`src/rtl/seq_check_stream_if.sv`:
```
// Player-colour stream into seq_check_stream: valid/ready handshake carrying one colour per beat.
// The master side is the input-capture block; the slave side is the round checker.
interface seq_check_stream_if #(
    parameter int COLOUR_W = 2
);
    logic                in_valid;
    logic                in_ready;
    logic [COLOUR_W-1:0] in_colour;

    modport master (output in_valid, output in_colour, input in_ready);
    modport slave  (input in_valid, input in_colour, output in_ready);
endinterface

```
`src/rtl/seq_check_stream.sv`:
```
// Streaming Simon Says round checker: compares player colours against the golden sequence as they arrive.
// Optional inactivity timeout is enabled by defining SEQ_CHECK_TIMEOUT_EN.
module seq_check_stream #(
    parameter int COLOUR_W       = 2,
    parameter int MAX_ROUNDS     = 16,
    parameter int RND_W          = $clog2(MAX_ROUNDS),
    parameter int TIMEOUT_CYCLES = 1_000_000
) (
    input  logic                           clk,
    input  logic                           rst_n,
    input  logic                           en_check,
    input  logic [RND_W-1:0]               round_ctr_in,
    input  logic [COLOUR_W*MAX_ROUNDS-1:0] seq_mem,
    seq_check_stream_if.slave              bus,
    output logic [RND_W-1:0]               entry_idx,
    output logic [RND_W-1:0]               round_ctr_out,
    output logic                           complete_check,
    output logic                           pass,
    output logic                           fail,
    output logic                           game_complete,
    output logic                           rst_wait,
    output logic                           rst_display,
    output logic                           rst_idle,
    output logic                           rst_check_out
);
    typedef enum logic [1:0] {IDLE, COLLECT, DONE} state_t;

    localparam logic [RND_W-1:0] LAST_RND = RND_W'(MAX_ROUNDS - 1);

    state_t              state_q, state_d;
    logic [RND_W-1:0]    idx_q, idx_d;
    logic [RND_W-1:0]    tgt_q, tgt_d;
    logic [RND_W-1:0]    rctr_q, rctr_d;
    logic                gc_q, gc_d;
    logic                passed_q, passed_d;
    logic [COLOUR_W-1:0] expected;
    logic                accept;

`ifdef SEQ_CHECK_TIMEOUT_EN
    localparam int TMO_W = $clog2(TIMEOUT_CYCLES + 1);
    localparam logic [TMO_W-1:0] TMO_LOAD = TMO_W'(TIMEOUT_CYCLES - 1);
    logic [TMO_W-1:0] tmo_q, tmo_d;
`else
    logic unused_timeout;
    assign unused_timeout = ^TIMEOUT_CYCLES;
`endif

    assign accept   = (state_q == COLLECT) && bus.in_valid;
    assign expected = seq_mem[int'(idx_q)*COLOUR_W +: COLOUR_W];

    always_comb begin
        state_d  = state_q;
        idx_d    = idx_q;
        tgt_d    = tgt_q;
        rctr_d   = rctr_q;
        gc_d     = gc_q;
        passed_d = passed_q;
`ifdef SEQ_CHECK_TIMEOUT_EN
        tmo_d    = tmo_q;
`endif
        case (state_q)
            IDLE: begin
                rctr_d = round_ctr_in;
                if (en_check) begin
                    tgt_d   = (round_ctr_in > LAST_RND) ? LAST_RND : round_ctr_in;
                    idx_d   = '0;
                    state_d = COLLECT;
`ifdef SEQ_CHECK_TIMEOUT_EN
                    tmo_d   = TMO_LOAD;
`endif
                end
            end
            COLLECT: begin
                if (accept) begin
`ifdef SEQ_CHECK_TIMEOUT_EN
                    tmo_d = TMO_LOAD;
`endif
                    if (bus.in_colour != expected) begin
                        passed_d = 1'b0;
                        rctr_d   = '0;
                        gc_d     = 1'b0;
                        state_d  = DONE;
                    end else if (idx_q == tgt_q) begin
                        passed_d = 1'b1;
                        state_d  = DONE;
                        if (tgt_q == LAST_RND) begin
                            rctr_d = tgt_q;
                            gc_d   = 1'b1;
                        end else begin
                            rctr_d = tgt_q + 1'b1;
                        end
                    end else begin
                        idx_d = idx_q + 1'b1;
                    end
                end
`ifdef SEQ_CHECK_TIMEOUT_EN
                else if (tmo_q == '0) begin
                    passed_d = 1'b0;
                    rctr_d   = '0;
                    gc_d     = 1'b0;
                    state_d  = DONE;
                end else begin
                    tmo_d = tmo_q - 1'b1;
                end
`endif
            end
            DONE:    state_d = IDLE;
            default: state_d = IDLE;
        endcase
    end

    always_ff @(posedge clk) begin
        if (!rst_n) begin
            state_q  <= IDLE;
            idx_q    <= '0;
            tgt_q    <= '0;
            rctr_q   <= '0;
            gc_q     <= 1'b0;
            passed_q <= 1'b0;
`ifdef SEQ_CHECK_TIMEOUT_EN
            tmo_q    <= '0;
`endif
        end else begin
            state_q  <= state_d;
            idx_q    <= idx_d;
            tgt_q    <= tgt_d;
            rctr_q   <= rctr_d;
            gc_q     <= gc_d;
            passed_q <= passed_d;
`ifdef SEQ_CHECK_TIMEOUT_EN
            tmo_q    <= tmo_d;
`endif
        end
    end

    // Round-result pulses are decoded from DONE so they last exactly one cycle.
    assign bus.in_ready   = (state_q == COLLECT);
    assign entry_idx      = idx_q;
    assign round_ctr_out  = rctr_q;
    assign game_complete  = gc_q;
    assign complete_check = (state_q == DONE);
    assign pass           = (state_q == DONE) &&  passed_q;
    assign fail           = (state_q == DONE) && !passed_q;
    assign rst_wait       = pass;
    assign rst_display    = pass;
    assign rst_idle       = pass;
    assign rst_check_out  = pass;
endmodule
```
`src/flat_wrapper.sv`:
```
// flat-port wrapper written by rule: the top's interface ports become plain ports
module seq_check_stream_flat 
#(
    parameter int COLOUR_W       = 2,
    parameter int MAX_ROUNDS     = 16,
    parameter int RND_W          = $clog2(MAX_ROUNDS),
    parameter int TIMEOUT_CYCLES = 1_000_000
)
  (clk, rst_n, en_check, round_ctr_in, seq_mem, entry_idx, round_ctr_out, complete_check, pass, fail, game_complete, rst_wait, rst_display, rst_idle, rst_check_out, bus_in_valid, bus_in_colour, bus_in_ready);
  seq_check_stream_if #(.COLOUR_W(COLOUR_W)) bus_i ();
  input  logic clk;
  input  logic rst_n;
  input  logic en_check;
  input  logic [RND_W-1:0] round_ctr_in;
  input  logic [COLOUR_W*MAX_ROUNDS-1:0] seq_mem;
  output logic [RND_W-1:0] entry_idx;
  output logic [RND_W-1:0] round_ctr_out;
  output logic complete_check;
  output logic pass;
  output logic fail;
  output logic game_complete;
  output logic rst_wait;
  output logic rst_display;
  output logic rst_idle;
  output logic rst_check_out;
  input wire logic [$bits(bus_i.in_valid)-1:0] bus_in_valid;
  input wire logic [$bits(bus_i.in_colour)-1:0] bus_in_colour;
  output wire logic [$bits(bus_i.in_ready)-1:0] bus_in_ready;
  assign bus_i.in_valid = bus_in_valid;
  assign bus_i.in_colour = bus_in_colour;
  assign bus_in_ready = bus_i.in_ready;
  seq_check_stream #(.COLOUR_W(COLOUR_W), .MAX_ROUNDS(MAX_ROUNDS), .RND_W(RND_W), .TIMEOUT_CYCLES(TIMEOUT_CYCLES)) u_core (.clk(clk), .rst_n(rst_n), .en_check(en_check), .round_ctr_in(round_ctr_in), .seq_mem(seq_mem), .bus(bus_i), .entry_idx(entry_idx), .round_ctr_out(round_ctr_out), .complete_check(complete_check), .pass(pass), .fail(fail), .game_complete(game_complete), .rst_wait(rst_wait), .rst_display(rst_display), .rst_idle(rst_idle), .rst_check_out(rst_check_out));
endmodule
```
`config.mk`:
```
export PLATFORM = ihp-sg13g2
export DESIGN_NAME = seq_check_stream_flat
export DESIGN_NICKNAME = d
export VERILOG_FILES = /design/src/rtl/seq_check_stream_if.sv /design/src/rtl/seq_check_stream.sv /design/src/flat_wrapper.sv
export SDC_FILE = /design/constraint.sdc
export NUM_CORES = 1
export LEC_CHECK = 0
export ABC_AREA = 1
export BUFFER_PORTS_ARGS = -buffer_cell sg13g2_buf_2
export CORE_MARGIN = 20
export CORE_UTILIZATION = 51
export DETAILED_ROUTE_END_ITERATION = 10
export PLACE_DENSITY = 0.81
export SYNTH_ARGS = -nofsm -noshare
export SYNTH_HDL_FRONTEND = slang
export SYNTH_SLANG_ARGS = --single-unit
```
`constraint.sdc`:
```
create_clock -name clk -period 1.83 [get_ports clk]
set_clock_uncertainty 0.05 [all_clocks]
set_input_delay 0.2745 -clock clk [delete_from_list [all_inputs] [get_ports clk]]
set_output_delay 0.2745 -clock clk [all_outputs]
set_load 0.02 [all_outputs]
```
Yosys cells after proc, flatten, opt, wreduce, memory -nomap -nowiden
Cells that the tools add are included.

Add/sub/neg operators: 2. Equality and inequality tests: 10. Shift operators: 1. Muxes and demuxes: 20. Reduce and logical (&&, ||, !) cells: 14.

Operators by type and width (count): 4-bit 2-to-1 mux (8); 32-bit by 6-bit variable part select with 2-bit output (1); 4-bit one-hot mux with 2 select lines (2); 3-bit AND reduction (3); 4-bit by 1-bit adder with 4-bit output, second input constant (2); 2-bit 2-to-1 mux (4); 2-bit inequality test, second input constant (3); 2-bit nonzero test (3); 1-bit 2-to-1 mux (5); 5-bit AND reduction (1); 4-bit == test (1); 4-bit == test, second input constant (1); 2-bit one-hot mux with 2 select lines (1); 4-bit AND reduction (1); 1-bit logical AND (3); 3-bit by 1-bit inequality test with 1-bit output, second input constant (1); 2-bit by 1-bit == test with 1-bit output, second input constant (1); 2-bit == test, second input constant (1); 2-bit logical NOT (1); 2-bit by 1-bit inequality test with 1-bit output, second input constant (1); 2-bit inequality test (1); 2-bit AND reduction (1); 1-bit logical NOT (1).

Register bits after elaboration: 16. Bits of input ports: 42. Output and inout port bits: 17. Word-level logic and storage cells: 53.

Longest topological paths before layout
Gate-level depths: netlist (run 1).

Depth after elaboration: 6. Depth in mapped cells: 17. Gate-level depth less buffers: 17.

Least setup slack after synthesis (run 1)
No wires, ideal clock.

Kind: register to register. Start point: reg u_core.idx_q[0], in the netlist u_core.entry_idx[0]. End point: reg u_core.rctr_q[2], in the netlist u_core.round_ctr_out[2]. Library setup time: 0.118 ns. Data arrival time: 1.311 ns. Data required time: 1.662 ns. Slack: 0.351 ns. Cell stages (with the launch flop): 17. Path buffers: 1. Period minus slack after synthesis: 1.479 ns. Cells stage by stage: dfrbpq_1 -> buf_16 -> nand3_1 -> nand2_1 -> nor2b_1 -> nand2_1 -> nand3_1 -> nand2_1 -> nand2_1 -> nand2_2 -> nand3_1 -> nand2_2 -> nand2_2 -> nand2_1 -> nand2_1 -> nand2_1 -> nor2b_1.

Cells in the longest elaborated chain, start to end: 5. Elaborated cells on any way between the ends: 8. Classes of those cells: 3 x eq/ne; 1 x shift; 3 x mux; 1 x reduce/logical.

Ends and longest elaborated chain: start, declared (RTL line seq_check_stream.sv:31) `logic [RND_W-1:0] idx_q, idx_d;`; start signal, assigned (RTL line seq_check_stream.sv:125) `idx_q <= idx_d;`; 32-bit by 6-bit variable part select with 2-bit output (RTL line seq_check_stream.sv:49) `assign expected = seq_mem[int'(idx_q)*COLOUR_W +: COLOUR_W];`; 2-bit inequality test (RTL line seq_check_stream.sv:78) `if (bus.in_colour != expected) begin`; 4-bit 2-to-1 mux (RTL line seq_check_stream.sv:78); 4-bit 2-to-1 mux (RTL line seq_check_stream.sv:74) `if (accept) begin`; 4-bit one-hot mux with 2 select lines (RTL line seq_check_stream.sv:61) `case (state_q)`; end signal, assigned (RTL line seq_check_stream.sv:127) `rctr_q <= rctr_d;`; end, declared (RTL line seq_check_stream.sv:33) `logic [RND_W-1:0] rctr_q, rctr_d;`.

Parallel ways exist; a longest one is shown, timed or not. The select of a mux whose other input is x is not followed. A chain may end at the register's enable or synchronous reset.

Worst setup path after layout (run 1)
Start point: reg u_core.idx_q[2], in the netlist u_core.entry_idx[2]. End point: reg u_core.rctr_q[1], in the netlist u_core.round_ctr_out[1].

The elaborated chain is that of the path after synthesis.

==> results.toml, run 1 <==
[run_status]
outcome = "finished clean"

[global_route]
global_route_wire_length_before_repair_um = 9150
globalRouteTotalUtil_pct = 6.60
grt-ovfl-total = 0
antenna_found_initial = 0
grt_start_max_net_pins = 9
number_of_global_route_vias_before_repair = 1600

[detailed_routing]
drt_initial_violations = 68
antenna_left = 0
drt_pass1_iterations = 4
via_per_inst = 5.14
wl_cell_um = 19.3
drc = 0
wirelength_metal2_um = 2960
num_vias = 1517
dr_wl_metal3_um = 2660
route.metal4.wl_um = 96
wirelength_um = 5710

[critical_path]
endpoint_kind = "register"
reg2regPathDepth = 15
r2r-end = "u_core.round_ctr_out[1]"
timing.critical_path.fanout_max = 6
setup.reg_to_reg.worst_slack_ps = 200
r2r-start = "u_core.entry_idx[2]"
critical_path_arrival_ps = 1650
critPathLaunchType = "register"
timing.critical_path.required_ps = 1850
path_class = "register to register"

[cts]
cts_max_path_buffers = 2
numClockSinks = 16
clk_latency_ps = 190
cts_root_buffer = "sg13g2_buf_4"
cts_tree = "built"
tritoncts.num_buffers = 5
cts.clk_slew.worst_paths_ps = 40
number_of_h_tree_levels = 2

[die]
initial_utilization_pct = 56.2
floorplan.io_pins = 59
floorplan.core_area_mm2 = 0.00450
fp.dieW_um = 110
fp.dieArea_mm2 = 0.0122
well_tap_count = 0
placement_rows = 17
floorplan.die.height_um = 110

[placement]
dp.final_hpwl_um = 4890
place_worst_setup_slack_ps = 121
gp_routability_congestion = 0.539
placed_cells = 289
portBuffers = 58

[final_layout]
post_route_cells_drive_above_1_share_pct = 27.5
fillers = 246
commonest_non_fill_non_tap_cells_in_the_layout = "sg13g2_buf_2 (58), sg13g2_nand2_1 (35), sg13g2_nand3_1 (28)"
areaGrowthSynthToFinish_pct = 26.8
area.sequential_um2 = 787
final_common_cell = "sg13g2_buf_2"
antennaDiodeCount = 0
final-instance-count-excl-fill = 295
area_of_combinational_cells_with_multiple_inputs_mm2 = 0.00143
finish.net_count = 339

[timing]
finalCritPeriodShare_pct = 89.2
setup_tns_ps = 0
grt_setup_unrepaired = "false"
final-hold-violation-count = 0
slew_violations = 0
worst_slack_ps = 198
timing.slew.headroom_pct = 90.2
worst_pin_slew_ps = 245
fanout_violations = 0
achievable-frequency_mhz = 613
finalWorstPathRequiredPeriod_ps = 1630
timing.final.setup_violations = 0

[synthesis]
synth-seq-area-share_pct = 31.0
post-synth-top-area-fraction_pct = 31.0
ys_seq_elements = 16
yosysUniqueCellTypes = 24
synth_area_leader_cell = "sg13g2_dfrbpq_1"
largest_cells_by_area_after_synthesis = "sg13g2_dfrbpq_1 (31%), sg13g2_nand2_1 (10%), sg13g2_nand3_1 (10%), sg13g2_a21oi_1 (9.3%), sg13g2_nor2_1 (6.6%)"
synth_warnings = 1
synth.avg_cell_area_um2 = 11.9
syn-cell-area_mm2 = 0.00253
syn-instance-count = 213

[power_and_ir_drop]
cellLeakagePower_nw = 96.4
power_density_mw_per_mm2 = 283
power.ir.vdd_worst_v = 0.00473

[hold_path]
type_of_the_most_critical_hold_path = "input port to register"
min-delay-start = "rst_n"
worst_hold_path.num_cells = 3
hold_end = "u_core.round_ctr_out[2]"

[run]
maxCapViolCount = 0
-- power by group --
group,internal [mW],total (mW),switching (mW)
registers,0.504,0.520,0.0162
logic,0.0958,0.207,0.111
clock network,0.0999,0.179,0.0792
total,0.700,0.906,0.206
-- what timing repair did --
| action | in CTS | in global routing |
|---|---|---|
| setup endpoints to repair | 0 | 7 |
| hold endpoints to repair | 0 | 0 |
| hold buffers | 0 | 0 |
| resized for setup | 0 | 2 |
| setup buffers | 0 | 1 |
-- registers in the layout, indices dropped and copies added, names as in the netlist --
signal and flops:
u_core.game_complete 1, u_core.round_ctr_out 4, u_core.passed_q 1, u_core.tgt_q 4, u_core.entry_idx 4, u_core.state_q 2
-- logic make-up after synthesis --
logic type,share of synthesized area (%)
other cells,0.287
simple gates,40.5
flops,31.0
compound gates,13.1
buf+inv,12.3
xor+xnor,2.87
-- metal layers --
layer   part of all wire (%)  GRT usage (%)  vias to the layer above
Metal1                     -              -                      843
Metal3                    47           10.8                       18
Metal5                     0              0                        -
Metal2                    52           16.3                      656
Metal4                   1.7              0                        0
-- how the worst max path moves through the flow --
stage | startpoint | endpoint | slack [ps] | cells past startpoint
global placement | u_core.entry_idx[1] | u_core.round_ctr_out[3] | 200 | 16
finish | u_core.entry_idx[2] | u_core.round_ctr_out[1] | 200 | 15
detailed placement | u_core.entry_idx[0] | u_core.round_ctr_out[1] | 120 | 16
CTS | u_core.entry_idx[0] | u_core.round_ctr_out[1] | 100 | 16
floorplan | u_core.entry_idx[0] | u_core.round_ctr_out[2] | 350 | 16
global route | u_core.entry_idx[1] | u_core.round_ctr_out[1] | 20 | 16
-- critical path, stage by stage, from the launching register on --
cell,delay [ps]
sg13g2_dfrbpq_1,220
sg13g2_inv_1,100
sg13g2_buf_1,160
sg13g2_nand3_1,110
sg13g2_nor2_1,90
sg13g2_nor2_2,50
sg13g2_nand2_2,30
sg13g2_nand3_1,80
sg13g2_nand2_2,60
sg13g2_nand3_1,140
sg13g2_nand2_2,60
sg13g2_nand2_2,80
sg13g2_buf_1,130
sg13g2_nand3_1,60
sg13g2_nand2_1,60
sg13g2_nor2_1,50
-- synth_stat cells --
cell	count
sg13g2_nand2_1	35
sg13g2_nand3_1	28
sg13g2_a21oi_1	26
sg13g2_nor2_1	23
sg13g2_inv_1	21
sg13g2_dfrbpq_1	16
sg13g2_nand2b_1	10
sg13g2_nor2b_1	9
sg13g2_o21ai_1	9
sg13g2_nand2_2	7
sg13g2_buf_1	6
sg13g2_nor3_1	4
sg13g2_xor2_1	4
sg13g2_buf_16	2
sg13g2_inv_4	2
sg13g2_nand2b_2	2
sg13g2_nor2_2	2
sg13g2_a21o_1	1
sg13g2_buf_2	1
sg13g2_buf_8	1
sg13g2_inv_2	1
sg13g2_or4_1	1
sg13g2_tiehi	1
sg13g2_xnor2_1	1
-- stage by stage --
stage / area [um2] / total power, mW / util (%) / hold slack (ps)
floorplan: 2640 / 0.668 / - / 234
global placement: 3120 / 0.724 / 69.4 / 231
detailed placement: 3120 / 0.727 / 69.4 / 235
CTS: 3200 / 0.906 / 71.0 / 224
global route: 3210 / 0.947 / 71.2 / 224
finish: 3210 / 0.906 / 71.2 / 231
-- layout make-up --
| cell class | count | share of cell area (%) |
|---|---|---|
| clock buffer | 5 | 2.26 |
| inverter | 24 | 4.47 |
| multi-input combinational | 162 | 44.5 |
| sequential | 16 | 24.5 |
| tie | 16 | 3.62 |
| timing repair buffer | 72 | 20.6 |
Note: power is estimated with default switching activity, not from simulation.
==> run 2: changes to the inputs <==
--- a/config.mk
+++ b/config.mk
@@ -6,10 +6,11 @@
 export NUM_CORES = 1
 export LEC_CHECK = 0
 export ABC_AREA = 1
-export BUFFER_PORTS_ARGS = -buffer_cell sg13g2_buf_2
 export CORE_MARGIN = 20
-export CORE_UTILIZATION = 51
+export CORE_UTILIZATION = 63
 export DETAILED_ROUTE_END_ITERATION = 10
+export DONT_BUFFER_PORTS = 1
+export MAX_ROUTING_LAYER = Metal4
 export PLACE_DENSITY = 0.81
 export SYNTH_ARGS = -nofsm -noshare
 export SYNTH_HDL_FRONTEND = slang
==> run 2 against run 1 <==
Worst setup slack worse by 33 ps. Global-route usage increased by 4.1 points. Register-to-register slack worse by 30 ps. Via count shrank 7.1%. Final cell count decreased by 19%. Power down 11%. Count of clock-buffer cells in the layout did not move. Critical path depth up 1. First-iteration DRC count increased by 7.4%. Non-clock buffer count is 55 lower. Sequential share of layout area rose by 5.1 points. Flip-flop and latch count unchanged.
==> results.toml, run 2 (synthesized netlist as in run 1, its figures left out) <==
[detailed_routing]
drt_pass1_iterations = 4
wl_cell_um = 23.5
wirelength_um = 5640
via_per_inst = 5.88
drc = 0
num_vias = 1410
antenna_left = 0
drt_initial_violations = 73

[final_layout]
antennaDiodeCount = 0
areaGrowthSynthToFinish_pct = 5.02
final-instance-count-excl-fill = 240
final_common_cell = "sg13g2_nand2_1"
commonest_non_fill_non_tap_cells_in_the_layout = "sg13g2_nand2_1 (35), sg13g2_nand3_1 (28), sg13g2_a21oi_1 (26)"
post_route_cells_drive_above_1_share_pct = 10.4
finish.net_count = 284

[timing]
fanout_violations = 0
final-hold-violation-count = 0
timing.slew.headroom_pct = 83.3
timing.final.setup_violations = 0
worst_pin_slew_ps = 418
finalWorstPathRequiredPeriod_ps = 1670
final.hold.worst_slack_ps = 118
achievable-frequency_mhz = 600
slew_violations = 0
finalCritPeriodShare_pct = 91.0

[critical_path]
path_class = "register to register"
worstPathCellList = "buf_4 -> nand3_1 -> nand2_1 -> nor2b_1 -> nand2_1 -> nand3_1 -> nand2_1 -> nand2_1 -> nand2_2 -> nand3_1 -> buf_1 -> nand2_1 -> nand2_2 -> inv_4 -> a21oi_1 -> nor2_1"
timing.critical_path.fanout_max = 7
endpoint_kind = "register"
cp_common_cell = "sg13g2_nand2_1"
critical_path_arrival_ps = 1670
worst_path_largest_cell_delay_ps = 240
critPathLaunchType = "register"
timing.critical_path.required_ps = 1830
setup.reg_to_reg.worst_slack_ps = 160
cp_slowest_cell = "sg13g2_dfrbpq_2"

[die]
initial_utilization_pct = 66.5
fp.dieArea_mm2 = 0.0107
well_tap_count = 0
placement_rows = 16
floorplan.die.height_um = 103
fp.dieW_um = 103
floorplan.core_area_mm2 = 0.00380
floorplan.io_pins = 59

[cts]
cts_root_buffer = "sg13g2_buf_2"
number_of_h_tree_levels = 2
cts_max_path_buffers = 2
clk_latency_ps = 190
cts_tree = "built"
tritoncts.num_buffers = 5
numClockSinks = 16
cts.clk_slew.worst_paths_ps = 50

[global_route]
antenna_found_initial = 0
grt_busiest_layer = "Metal2"
use_metal2_pct = 21.7
globalRouteTotalUtil_pct = 10.7
grtUsagemetal3_pct = 10.6
global_route.usage.metal4_pct = 0
global_route_wire_length_before_repair_um = 8910
grt_start_max_net_pins = 11
number_of_global_route_vias_before_repair = 1401
grt-ovfl-total = 0

[placement]
dp.final_hpwl_um = 4740
portBuffers = 0
gp_routability_congestion = 0.724
placed_cells = 233

[power_and_ir_drop]
share_clk_of_total_power_pct = 15.8
power.ir.vdd_worst_v = 0.00326
power.sequential.fraction_pct = 64.7
cellLeakagePower_nw = 78.4
p_int_mw = 0.618
power.switching_fraction_pct = 23.7
net-switching-power_mw = 0.193
power_density_mw_per_mm2 = 305
power.share.combinational_pct = 19.5

[run_status]
outcome = "finished clean"

[hold_path]
type_of_the_most_critical_hold_path = "input port to register"

[run]
maxCapViolCount = 0
run 2: cell count changes in the layout (fill, tap and decap cells not counted):
cell / previous run / this run
sg13g2_buf_1: 12 / 13
sg13g2_buf_2: 58 / 8
sg13g2_buf_4: 5 / 1
sg13g2_buf_8: 2 / 0
run 2: cell type report:
| class | instances | area [um2] |
|---|---|---|
| fillers | 217 | 1150 |
| multi-input cells | 162 | 1430 |
| clock buffers | 5 | 45.4 |
| flip-flops and latches | 16 | 787 |
| tie cells | 16 | 116 |
| repair buffers | 17 | 136 |
| inverters | 24 | 143 |
run 2: worst paths after layout:
path,end,start,cells after the start
min,u_core.round_ctr_out[2],rst_n,2
max reg2reg,u_core.entry_idx[2],u_core.entry_idx[1],16
max,u_core.entry_idx[2],u_core.entry_idx[1],16
min reg2reg,u_core.passed_q,u_core.passed_q,2
run 2: metal layers:
| layer | routed length, um | part of all wire [%] | vias to the layer above |
|---|---|---|---|
| Metal1 | - | - | 734 |
| Metal2 | 3100 | 55 | 632 |
| Metal3 | 2320 | 41 | 44 |
| Metal4 | 220 | 3.9 | 0 |
| Metal5 | 0 | 0 | - |
run 2: through the flow:
stage / utilization [%] / total power [mW] / instance area (um2) / setup WS, ps / setup TNS [ps]
6_report: 69.8 / 0.811 / 2660 / 165 / 0
3_3_place_gp: 67.9 / 0.673 / 2580 / 235 / 0
4_1_cts: 69.1 / 0.808 / 2630 / 50.7 / 0
2_1_floorplan: - / 0.668 / 2640 / 351 / 0
3_5_place_dp: 67.9 / 0.681 / 2580 / 87.5 / 0
5_1_grt: 69.8 / 0.852 / 2660 / -16.4 / -30.3
run 2: what timing repair did:
action / in CTS / in global routing
setup buffers: 0 / 2
resized for setup: 0 / 5
hold buffers: 0 / 0
setup endpoints to repair: 0 / 7
run 2: worst max-delay path, delay by kind of cell, from the launching register on:
kind	cells	cell delay [ps]
compound gates	1	60
buf+inv	3	310
flops	1	240
simple gates	12	890
run 2: power by group through the flow:
stage / logic, mW / registers [mW] / clock network, mW
after floorplan: 0.140 / 0.527 / 0
after global placement: 0.144 / 0.529 / 0
after detailed placement: 0.151 / 0.530 / 0
after CTS: 0.153 / 0.524 / 0.132
after global routing: 0.179 / 0.526 / 0.147
final: 0.158 / 0.524 / 0.128
==> run 3: changes to the inputs <==
--- a/config.mk
+++ b/config.mk
@@ -5,13 +5,12 @@
 export SDC_FILE = /design/constraint.sdc
 export NUM_CORES = 1
 export LEC_CHECK = 0
-export ABC_AREA = 1
-export CORE_MARGIN = 20
-export CORE_UTILIZATION = 63
+export CORE_AREA = 20 20 83 86
 export DETAILED_ROUTE_END_ITERATION = 10
+export DIE_AREA = 0 0 103 106
 export DONT_BUFFER_PORTS = 1
 export MAX_ROUTING_LAYER = Metal4
-export PLACE_DENSITY = 0.81
+export PLACE_DENSITY = 0.78
 export SYNTH_ARGS = -nofsm -noshare
 export SYNTH_HDL_FRONTEND = slang
 export SYNTH_SLANG_ARGS = --single-unit
==> run 3 against run 2 <==
Critical path depth fell by 7. Largest cell class unchanged. Worst setup slack got worse by 60 ps. Global-route usage fell by 1.1 points. Sequential power fell by 2%. Highest routed layer unchanged. Clock power barely moved. Critical endpoint is now u_core.game_complete. Register-to-register slack got worse by 60 ps. Wire length fell by 6.8%. Synthesized area fell by 6.3%.
==> results.toml, run 3 <==
[synthesis]
syn-cell-area_mm2 = 0.00237
synth.most_common_cell = "sg13g2_dfrbpq_1"
post-synth-top-area-fraction_pct = 33.1
ys_seq_elements = 16
largest_cells_by_area_after_synthesis = "sg13g2_dfrbpq_1 (33%), sg13g2_mux4_1 (13%), sg13g2_nand2_1 (4.6%), sg13g2_a221oi_1 (4.3%), sg13g2_a21oi_1 (3.8%)"
yosysUniqueCellTypes = 32
synth_warnings = 1
synth.avg_cell_area_um2 = 16.3
syn-instance-count = 145
synth_top_cells_by_count = "sg13g2_dfrbpq_1 (16), sg13g2_nand2_1 (15), sg13g2_a21oi_1 (10), sg13g2_nor3_1 (10), sg13g2_mux4_1 (8)"
synth-seq-area-share_pct = 33.1
synth_area_leader_cell = "sg13g2_dfrbpq_1"
synthFlopType = "sg13g2_dfrbpq_1"

[final_layout]
final_util_pct = 65.4
post_route_cells_drive_above_1_share_pct = 7.83
finish.net_count = 210
areaGrowthSynthToFinish_pct = 4.21
area_of_combinational_cells_with_multiple_inputs_mm2 = 0.00137
commonest_non_fill_non_tap_cells_in_the_layout = "sg13g2_dfrbpq_1 (16), sg13g2_tiehi (16), sg13g2_nand2_1 (15)"
area.sequential_um2 = 784
fillers = 202
antennaDiodeCount = 0

[global_route]
antenna_found_initial = 0
globalRouteTotalUtil_pct = 9.65
global_route_wire_length_before_repair_um = 7950
grt_start_max_net_pins = 9
grt-ovfl-total = 0
number_of_global_route_vias_before_repair = 1143

[timing]
worst_slack_ps = 105
final-hold-violation-count = 0
slew_violations = 0
timing.final.setup_violations = 0
achievable-frequency_mhz = 580
timing.slew.headroom_pct = 83.2
finalCritPeriodShare_pct = 94.3
fanout_violations = 0
finalWorstPathRequiredPeriod_ps = 1730
grt_setup_unrepaired = "false"
worst_pin_slew_ps = 420
setup_tns_ps = 0

[cts]
clk_latency_ps = 180
numClockSinks = 16
cts_root_buffer = "sg13g2_buf_2"
number_of_h_tree_levels = 2
cts_max_path_buffers = 2
cts_tree = "built"
cts.clk_slew.worst_paths_ps = 50
tritoncts.num_buffers = 5
holdBufCountCts = 0

[die]
fp.dieArea_mm2 = 0.0109
floorplan.core_area_mm2 = 0.00377
well_tap_count = 0
floorplan.die.height_um = 106
floorplan.io_pins = 59
initial_utilization_pct = 62.8
fp.dieW_um = 103
placement_rows = 16

[placement]
gp_routability_congestion = 0.617
dp.final_hpwl_um = 4480
portBuffers = 0
place_worst_setup_slack_ps = 116

[power_and_ir_drop]
cellLeakagePower_nw = 89.6
power.ir.vdd_worst_v = 0.00261
power_density_mw_per_mm2 = 305

[run]
maxCapViolCount = 0

[hold_path]
type_of_the_most_critical_hold_path = "input port to register"

[run_status]
outcome = "finished clean"

[detailed_routing]
drt_initial_violations = 141
wl_cell_um = 31.7
num_vias = 1158
antenna_left = 0
drt_pass1_iterations = 4
wirelength_um = 5260
via_per_inst = 6.98
drc = 0

[critical_path]
worstPathBufferInverterCount = 2
worstPathCellList = "buf_8 -> mux4_1 -> mux2_1 -> mux2_1 -> nand3_1 -> and2_1 -> buf_1 -> nand4_1 -> a21oi_1"
timing.critical_path.fanout_max = 7
path_class = "register to register"
cp_common_cell = "sg13g2_mux2_1"
cp_slowest_cell = "sg13g2_dfrbpq_1"
endpoint_kind = "register"
cp_top_family = "multiplexers"
timing.critical_path.required_ps = 1840
worst_path_largest_cell_delay_ps = 260
critPathLaunchType = "register"
critical_path_arrival_ps = 1730
## run 3: worst paths after layout
check	start	endpoint	slack, ps	cells past startpoint
worst min-delay path	rst_n	u_core.state_q[1]	130	1
worst max-delay path	u_core.entry_idx[0]	u_core.game_complete	100	9
worst min register to register	u_core.passed_q	u_core.passed_q	260	2
worst max register to register	u_core.entry_idx[0]	u_core.game_complete	100	9
## run 3: final cells by class
class / instances / share of cell area (%)
Timing Repair Buffer: 11 / 4.26
Clock buffer: 5 / 1.84
Sequential cell: 16 / 31.7
Multi-Input combinational cell: 110 / 55.6
Inverter: 8 / 1.84
Tie cell: 16 / 4.70
## run 3: per-stage QoR
step | std cells | hold WS (ps) | area, um2 | power (mW)
6_report | 166 | 130 | 2470 | 0.754
5_1_grt | 166 | 113 | 2470 | 0.781
4_1_cts | 165 | 124 | 2450 | 0.753
3_5_place_dp | 160 | 249 | 2410 | 0.630
3_3_place_gp | 160 | 240 | 2410 | 0.625
2_1_floorplan | 160 | 221 | 2480 | 0.608
## run 3: metal layers
metal | routed length, um | vias to the layer above | global-route usage [%]
Metal1 | - | 572 | -
Metal4 | 313 | 0 | 0.0460
Metal5 | 0 | - | -
Metal2 | 3130 | 529 | 21.4
Metal3 | 1810 | 57 | 8.10
## run 3: timing repair
action,4_1_cts,5_1_grt
resized for setup,0,1
endpoints found under the setup margin,0,6
setup buffers,0,1
## run 3: where the power goes
part	total (mW)	switching, mW	internal [mW]
Sequential	0.514	0.0184	0.496
Combinational	0.114	0.0637	0.0506
Clock	0.125	0.0713	0.0538
## run 3: cell families (layout without fill, tap and decap cells)
| family | after synthesis | count (layout) | share of synthesized area, % |
|---|---|---|---|
| simple gates | 66 | 66 | 25.5 |
| compound gates | 23 | 23 | 10.6 |
| buf+inv | 18 | 24 | 8.65 |
| flops | 16 | 16 | 33.1 |
| mux | 14 | 14 | 17.5 |
| xor+xnor | 7 | 7 | 4.29 |
| other cells | 1 | 16 | 0.306 |
